===== src/rtl/initialize_remote_pkg.sv =====
// Shared types and default throttle codes for the remote arming sequencer.
package initialize_remote_pkg;

  typedef enum logic [2:0] {
    IDLE,
    LOW1,
    HIGH,
    LOW2,
    DONE,
    RAMP_UP,
    RAMP_DOWN
  } state_e;

  localparam logic [7:0] LOW_VAL     = 8'h00;
  localparam logic [7:0] HIGH_VAL    = 8'hFF;
  localparam logic [7:0] NEUTRAL_VAL = 8'h80;
  localparam logic [7:0] OFF_VAL     = 8'h00;

endpackage


===== src/rtl/initialize_remote_sync_2ff.sv =====
// 1-bit two-flop synchronizer with a rising-edge pulse on the synchronized level.
module sync_2ff (
  input  logic clk_i,
  input  logic rst_ni,
  input  logic d_i,
  output logic q_o,
  output logic rise_o
);

  logic [1:0] sync_q;
  logic       q_dly_q;

  always_ff @(posedge clk_i or negedge rst_ni) begin
    if (!rst_ni) begin
      sync_q  <= '0;
      q_dly_q <= 1'b0;
    end else begin
      sync_q  <= {sync_q[0], d_i};
      q_dly_q <= sync_q[1];
    end
  end

  assign q_o    = sync_q[1];
  // Flops reset to 0, so a switch already on at reset release still yields a rise.
  assign rise_o = sync_q[1] & ~q_dly_q;

endmodule


===== src/rtl/initialize_remote.sv =====
// Remote arming sequencer: OFF -> LOW -> HIGH -> LOW -> NEUTRAL on power-switch rise.
// Optional INIT_RAMP_EN macro replaces the step transitions with 1-LSB ramps.
module initialize_remote #(
`ifdef INIT_RAMP_EN
  parameter int unsigned RAMP_DIV    = 1,
`endif
  parameter int unsigned STEP_CYCLES = 100,
  parameter logic [7:0]  LOW_VAL     = initialize_remote_pkg::LOW_VAL,
  parameter logic [7:0]  HIGH_VAL    = initialize_remote_pkg::HIGH_VAL,
  parameter logic [7:0]  NEUTRAL_VAL = initialize_remote_pkg::NEUTRAL_VAL,
  parameter logic [7:0]  OFF_VAL     = initialize_remote_pkg::OFF_VAL
) (
  input  logic       clock,
  input  logic       reset_n,
  input  logic       on_state,
  output logic [7:0] initial_signal,
  output logic       init_done
);

  import initialize_remote_pkg::*;

  localparam logic [15:0] STEP_LAST = 16'(STEP_CYCLES - 1);

  logic       on_s;
  logic       rise;
  state_e     state_q;
  logic [15:0] cnt_q;
  logic [7:0] out_q;
  logic       done_q;
  logic       step_done;

  sync_2ff u_sync (
    .clk_i  (clock),
    .rst_ni (reset_n),
    .d_i    (on_state),
    .q_o    (on_s),
    .rise_o (rise)
  );

  assign step_done = (cnt_q == STEP_LAST);

`ifdef INIT_RAMP_EN
  localparam logic [15:0] RAMP_LAST = 16'(RAMP_DIV - 1);

  state_e     ramp_next_q;
  logic [7:0] ramp_tgt_q;
  logic [7:0] ramp_val;

  assign ramp_val = (state_q == RAMP_UP) ? out_q + 8'd1 : out_q - 8'd1;

  always_ff @(posedge clock or negedge reset_n) begin
    if (!reset_n) begin
      state_q     <= IDLE;
      cnt_q       <= '0;
      out_q       <= OFF_VAL;
      done_q      <= 1'b0;
      ramp_next_q <= IDLE;
      ramp_tgt_q  <= '0;
    end else if (state_q != IDLE && !on_s) begin
      state_q <= IDLE;
      cnt_q   <= '0;
      out_q   <= OFF_VAL;
      done_q  <= 1'b0;
    end else begin
      case (state_q)
        IDLE: begin
          if (rise) begin
            state_q <= LOW1;
            cnt_q   <= '0;
            out_q   <= LOW_VAL;
          end
        end
        LOW1, HIGH, LOW2: begin
          if (step_done) begin
            cnt_q <= '0;
            // Ramp direction is fixed per hold phase; output holds its level on entry.
            case (state_q)
              LOW1: begin
                state_q     <= RAMP_UP;
                ramp_tgt_q  <= HIGH_VAL;
                ramp_next_q <= HIGH;
              end
              HIGH: begin
                state_q     <= RAMP_DOWN;
                ramp_tgt_q  <= LOW_VAL;
                ramp_next_q <= LOW2;
              end
              default: begin
                state_q     <= RAMP_UP;
                ramp_tgt_q  <= NEUTRAL_VAL;
                ramp_next_q <= DONE;
              end
            endcase
          end else begin
            cnt_q <= cnt_q + 16'd1;
          end
        end
        RAMP_UP, RAMP_DOWN: begin
          if (cnt_q == RAMP_LAST) begin
            cnt_q <= '0;
            if (out_q == ramp_tgt_q) begin
              state_q <= ramp_next_q;
              done_q  <= (ramp_next_q == DONE);
            end else begin
              out_q <= ramp_val;
              if (ramp_val == ramp_tgt_q) begin
                state_q <= ramp_next_q;
                done_q  <= (ramp_next_q == DONE);
              end
            end
          end else begin
            cnt_q <= cnt_q + 16'd1;
          end
        end
        DONE: begin
          done_q <= 1'b1;
        end
        default: begin
          state_q <= IDLE;
          cnt_q   <= '0;
          out_q   <= OFF_VAL;
          done_q  <= 1'b0;
        end
      endcase
    end
  end
`else
  always_ff @(posedge clock or negedge reset_n) begin
    if (!reset_n) begin
      state_q <= IDLE;
      cnt_q   <= '0;
      out_q   <= OFF_VAL;
      done_q  <= 1'b0;
    end else if (state_q != IDLE && !on_s) begin
      state_q <= IDLE;
      cnt_q   <= '0;
      out_q   <= OFF_VAL;
      done_q  <= 1'b0;
    end else begin
      case (state_q)
        IDLE: begin
          if (rise) begin
            state_q <= LOW1;
            cnt_q   <= '0;
            out_q   <= LOW_VAL;
          end
        end
        LOW1: begin
          if (step_done) begin
            state_q <= HIGH;
            cnt_q   <= '0;
            out_q   <= HIGH_VAL;
          end else begin
            cnt_q <= cnt_q + 16'd1;
          end
        end
        HIGH: begin
          if (step_done) begin
            state_q <= LOW2;
            cnt_q   <= '0;
            out_q   <= LOW_VAL;
          end else begin
            cnt_q <= cnt_q + 16'd1;
          end
        end
        LOW2: begin
          if (step_done) begin
            state_q <= DONE;
            cnt_q   <= '0;
            out_q   <= NEUTRAL_VAL;
            done_q  <= 1'b1;
          end else begin
            cnt_q <= cnt_q + 16'd1;
          end
        end
        DONE: begin
          done_q <= 1'b1;
        end
        default: begin
          state_q <= IDLE;
          cnt_q   <= '0;
          out_q   <= OFF_VAL;
          done_q  <= 1'b0;
        end
      endcase
    end
  end
`endif

  assign initial_signal = out_q;
  assign init_done      = done_q;

endmodule


===== config.mk =====
export PLATFORM = ihp-sg13g2
export DESIGN_NAME = initialize_remote
export DESIGN_NICKNAME = d
export VERILOG_FILES = /design/src/rtl/initialize_remote_pkg.sv /design/src/rtl/initialize_remote_sync_2ff.sv /design/src/rtl/initialize_remote.sv
export SDC_FILE = /design/constraint.sdc
export NUM_CORES = 1
export LEC_CHECK = 0
export CORE_ASPECT_RATIO = 0.7
export CORE_MARGIN = 20
export CORE_UTILIZATION = 25
export CTS_CLUSTER_SIZE = 6
export DETAILED_ROUTE_END_ITERATION = 10
export DONT_BUFFER_PORTS = 1
export HOLD_SLACK_MARGIN = 0.05
export PLACE_DENSITY = 0.39
export RECOVER_POWER = 25
export SKIP_LAST_GASP = 1
export SLEW_MARGIN = 20
export SYNTH_ARGS = -nofsm -noshare
export SYNTH_HDL_FRONTEND = slang
export SYNTH_SLANG_ARGS = --single-unit

===== constraint.sdc =====
create_clock -name clock -period 1.7 [get_ports clock]
set_input_delay 0.255 -clock clock [delete_from_list [all_inputs] [get_ports clock]]
set_output_delay 0.255 -clock clock [all_outputs]
set_load 0.03 [all_outputs]

==> flow_summary.yaml, run 1 <==
timing:
  tns_ns: 0
  relSlewSlack_pct: 82.52
  drv_fanout: 0
  setup_ws_ns: 0.3733
  tightest_slew_ns: 0.4383
  min_period_ns: 1.327
  fin_skew_ns: 0.007868
  rsz0062_at_grt: "false"
  period_share_pct: 78.04
  fmax_ghz: 0.7537
  final-setup-viol-count: 0
  finalHoldViolations: 0
  maxSlewViolCount: 0
min_path:
  min_to: "u_sync.sync_q[0]"
  whs_path_depth: 0
  worst_hold_path_type: "input port to register"
  min_from: "on_state"
cells_and_area:
  layout_commonest_cell: "dfrbpq_1"
  antenna_cells: 0
  multiInputGateArea_um2: 1081
  fin_area_um2: 2459
  regArea_um2: 1225
  final_nets: 152
  drive_gt1_share_pct: 6.000
  syn_to_final_growth_pct: 0.5192
  fill_cells: 639
  most-common-layout-cells: "25 x dfrbpq_1, 19 x o21ai_1, 13 x nand2_1, 11 x nor2_1, 10 x a21o_1"
placed_design:
  place_ws_ns: 0.3819
  gp_congestion: 0.4667
  dpl.hpwl_um: 2829
  placed_cell_area_um2: 2370
  portBuffers: 0
synth:
  synth_cell_types: 28
  avgSynthCellArea_um2: 16.53
  ys.flop_type: "dfrbpq_1"
  ys_seq_area_share_pct: 50.07
  yosysWarnings: 1
  syn_area_um2: 2446
  synth-seq-cells: 25
  synth_fp_nets: 151
  netlist_instances: 148
clocking:
  htreeDepth: 2
  cts_setup_buffers: 0
  cts_root_buf: "buf_4"
  cts_sinks: 25
  cts_tree: "built"
  clock_path_buffers: 2
  postCtsHoldBufs: 0
  post_cts_resized: 0
  clkTransAtPathRegs_ns: 0.06
  clock_latency_ns: 0.20
  cts_buffers: 5
worst_setup_path:
  path_max_fanout: 8
  rrSetupSlack_ns: 0.37
  slowest_delay_ns: 0.26
  cp_slowest_cell: "dfrbpq_1"
  worstPathRequired_ns: 1.79
  cp_top_family: "simple AND/OR/NAND/NOR gates"
  reg2reg_from: "cnt_q[0]"
  cp.arrival_ns: 1.41
  cp-start-kind: "register"
  path_class: "register to register"
  r2r_end: "state_q[2]"
  cp_num_cells: 6
  ff2ff_path_depth: 6
  cp-end-kind: "register"
  cp_cell_sequence: "and4_2 > and4_1 > buf_1 > nand3_1 > o21ai_1 > and2_1"
  worst-path-buf-inv: 1
drt:
  drc: 0
  wl_metal4_um: 0
  dr_wl_metal3_um: 2075
  drt_iter0_markers: 47
  final_antenna_net_count: 0
  drt-pass1-iter-count: 3
  wirelength_um: 4006
  viasPerCell: 6.900
  wl_metal2_um: 1930
  wire_per_inst_um: 26.71
  num_vias: 1035
grt:
  antenna_found_initial: 0
  grt_max_degree: 26
  busiest_layer: "Metal2"
  grt_first_pass_wirelength_um: 6494
  use_metal4_pct: 0
  grtUsagemetal2_pct: 6.274
  grt_overflow: 0
  grt_use_total_pct: 2.964
  use_metal3_pct: 5.613
  grt_pass1_vias: 1062
floorplanning:
  start_util_pct: 26.20
  rows: 21
  die_y_um: 122.8
  ios: 12
  fp.dieW_um: 158.2
  tap_cells: 0
  coreArea_um2: 9335
  die_area_um2: 19420
outcome:
  outcome: "complete, no violations"
power:
  leakagePower_uw: 0.4356
  ir_drop_mv: 3.064
  power_density_nw_per_um2: 445.6
run:
  drv_cap: 0
## layer usage
| layer | share of wire [%] | vias to the layer above |
|---|---|---|
| Metal5 | 0 | - |
| Metal4 | 0 | 0 |
| Metal3 | 52 | 0 |
| Metal2 | 48 | 492 |
| Metal1 | - | 543 |
## worst register-to-register path, stage by stage, from the launching register on
cell	delay, ns
dfrbpq_1	0.26
and4_2	0.25
and4_1	0.24
buf_1	0.13
nand3_1	0.12
o21ai_1	0.11
and2_1	0.10
## area by class of cell
type / instances / share of cell area (%)
Timing Repair Buffer: 4 / 1.255
Clock buffer: 5 / 2.952
Inverter: 6 / 1.328
Multi-Input combinational cell: 107 / 43.99
Sequential cell: 25 / 49.82
Clock inverter: 3 / 0.6642
## worst max-delay path by stage
stage / start / endpoint
2_1_floorplan: cnt_q[0] / state_q[2]
3_3_place_gp: cnt_q[0] / state_q[2]
3_5_place_dp: cnt_q[1] / state_q[2]
4_1_cts: cnt_q[1] / state_q[2]
5_1_grt: cnt_q[0] / state_q[2]
6_report: cnt_q[0] / state_q[2]
## logic make-up after synthesis
group | Yosys count | share of synthesized area, %
compound gates | 40 | 17.21
simple gates | 62 | 23.81
xor+xnor | 4 | 2.374
mux | 1 | 0.8160
flops | 25 | 50.07
buf+inv | 16 | 5.712
## Yosys cell counts, types with 4 or more instances
library cell | number | area share [%]
a21o_1 | 10 | 5.2
a21oi_1 | 7 | 2.6
nand2b_1 | 5 | 1.9
and2_1 | 4 | 1.5
nor3_1 | 4 | 1.5
buf_1 | 7 | 2.1
o21ai_1 | 19 | 7.0
dfrbpq_1 | 25 | 50
nor2_1 | 11 | 3.3
nor4_1 | 4 | 1.8
nand2_1 | 13 | 3.9
nand4_1 | 4 | 1.8
inv_1 | 6 | 1.3
## flip-flops by register name (all words and copies together), names as in the netlist
name,count
init_done,1
cnt_q,16
u_sync.sync_q,2
initial_signal,2
state_q,3
u_sync.q_dly_q,1
## power by group
group	switching (uW)	internal [uW]
registers	8.26	801
clock network	137	114
logic	23.5	10.6
total	169	926
## metrics by stage
| step | util [%] | cells | hold WS (ns) | power (uW) |
|---|---|---|---|---|
| after floorplan | - | 148 | 0.1836 | 844.2 |
| after global placement | 25.38 | 142 | 0.1879 | 855.1 |
| after detailed placement | 25.38 | 142 | 0.1842 | 854.6 |
| after CTS | 26.34 | 150 | 0.07663 | 1103 |
| after global routing | 26.34 | 150 | 0.06405 | 1128 |
| final | 26.34 | 150 | 0.08841 | 1095 |
Power figures use the tool's default switching activity.
==> run 2: changes to the inputs <==
==> constraint.sdc (replaced) <==
create_clock -name clock -period 1.3 [get_ports clock]
set_input_delay 0.195 -clock clock [delete_from_list [all_inputs] [get_ports clock]]
set_output_delay 0.195 -clock clock [all_outputs]
set_load 0.03 [all_outputs]
==> flow_summary.yaml, run 2 (synthesis results as in run 1) <==
outcome:
  outcome: "complete, no violations"
clocking:
  cts_buffers: 5
  cts_sinks: 25
  htreeDepth: 2
  cts_root_buf: "buf_4"
  cts_tree: "built"
  clock_path_buffers: 2
  clkTransAtPathRegs_ns: 0.06
  cts_setup_buffers: 0
  clock_latency_ns: 0.20
power:
  leakagePower_uw: 0.4328
  ir_drop_mv: 5.357
  power_density_nw_per_um2: 566.7
placed_design:
  placed_cell_area_um2: 2429
  place_inst: 150
  portBuffers: 0
  gp_congestion: 0.4662
  dpl.hpwl_um: 3006
  place_ws_ns: 0.09650
timing:
  min_period_ns: 1.216
  fmax_ghz: 0.8221
  period_share_pct: 93.57
  tightest_slew_ns: 0.4383
  final-setup-viol-count: 0
  tns_ns: 0
  setup_ws_ns: 0.08359
  fin_skew_ns: 0.008760
  relSlewSlack_pct: 82.52
  drv_fanout: 0
  finalHoldViolations: 0
  maxSlewViolCount: 0
  rsz0062_at_grt: "false"
drt:
  drc: 0
  wirelength_um: 4124
  drt-pass1-iter-count: 4
  num_vias: 1038
  viasPerCell: 6.528
  wl_metal4_um: 76
  dr_wl_metal3_um: 2104
  wl_metal2_um: 1943
  drt_iter0_markers: 46
  wire_per_inst_um: 25.94
  final_antenna_net_count: 0
cells_and_area:
  top_register: "cnt_q"
  fin_area_um2: 2540
  drive_gt1_share_pct: 7.547
  antenna_cells: 0
  reg.largest.list: "cnt_q: 16 flops, state_q: 3 flops"
  multiInputGateArea_um2: 1087
  most-common-layout-cells: "25 x dfrbpq_1, 19 x o21ai_1, 13 x nand2_1"
  fin_util_pct: 27.21
  regArea_um2: 1225
  layout.cells.non_filler: 159
  fill_cells: 637
  layout_commonest_cell: "dfrbpq_1"
  largest_reg_flops: 16
  syn_to_final_growth_pct: 3.858
  final_nets: 161
worst_setup_path:
  cp-end-kind: "register"
  reg2reg_from: "cnt_q[4]"
  path_max_fanout: 6
  cp-start-kind: "register"
  path_class: "register to register"
  worstPathRequired_ns: 1.38
  cp.arrival_ns: 1.30
  cp-startpoint: "cnt_q[4]"
grt:
  grt_pass1_vias: 1160
  grt_use_total_pct: 3.138
  antenna_found_initial: 0
  grt_first_pass_wirelength_um: 6904
  grt_max_degree: 26
  grt_overflow: 0
floorplanning:
  die_y_um: 122.8
  die_area_um2: 19420
  coreArea_um2: 9335
  fp.dieW_um: 158.2
  ios: 12
  rows: 21
  tap_cells: 0
  start_util_pct: 26.20
min_path:
  worst_hold_path_type: "input port to async pin"
run:
  drv_cap: 0
==> run 2: cell types whose count changed in the layout (fill, tap and decap cells not counted), sizes merged <==
| cell | change |
|---|---|
| dlygate4sd3 | +1 |
| buf | +8 |
==> run 2: what timing repair did <==
| action | CTS | global route |
|---|---|---|
| hold endpoints to repair | 1 | 0 |
| hold buffers | 1 | 0 |
| endpoints found under the setup margin | 0 | 9 |
| gates resized for setup | 0 | 2 |
==> run 2: path summary, 6_finish.rpt <==
kind,cells after the start,endpoint,slack [ns]
setup / recovery,6,initial_signal[7],0.08
hold / removal,0,u_sync.sync_q[0],0.09
setup reg to reg,6,initial_signal[7],0.08
hold reg to reg,0,u_sync.sync_q[1],0.21
max in group asynchronous,0,cnt_q[1],1.17
min in group clock,0,u_sync.sync_q[1],0.21
==> run 2: through the flow <==
step	hold WS [ns]	total power, uW
floorplan	0.1836	1104
global placement	0.1903	1125
detailed placement	0.1842	1124
CTS	0.1052	1455
global route	0.09643	1486
finish	0.09147	1440
==> run 2: worst max-delay path, stage by stage, from the launching register on <==
cell and delay [ns]:
dfrbpq_1 0.23, nor4_1 0.19, and4_2 0.25, buf_1 0.14
nand3b_1 0.10, a21oi_1 0.07, a21o_1 0.11
==> run 2: layer usage <==
| metal | vias to the layer above | track usage [%] | share of wire [%] |
|---|---|---|---|
| Metal1 | 560 | - | - |
| Metal2 | 474 | 6.548 | 47 |
| Metal3 | 4 | 6.018 | 51 |
| Metal4 | 0 | 0 | 1.8 |
| Metal5 | - | 0 | 0 |
==> run 2: layout make-up <==
class	instances	share of cell area, %
multi-input cells	107	42.79
clock inverters	3	0.6429
repair buffers	13	4.214
clock buffers	5	2.857
inverters	6	1.286
flip-flops and latches	25	48.21
==> run 2: where the power goes <==
group          internal (uW)  total (uW)  switching [uW]
Combinational           20.3        58.1            37.9
Sequential              1050        1050            6.05
Clock                    149         328             178
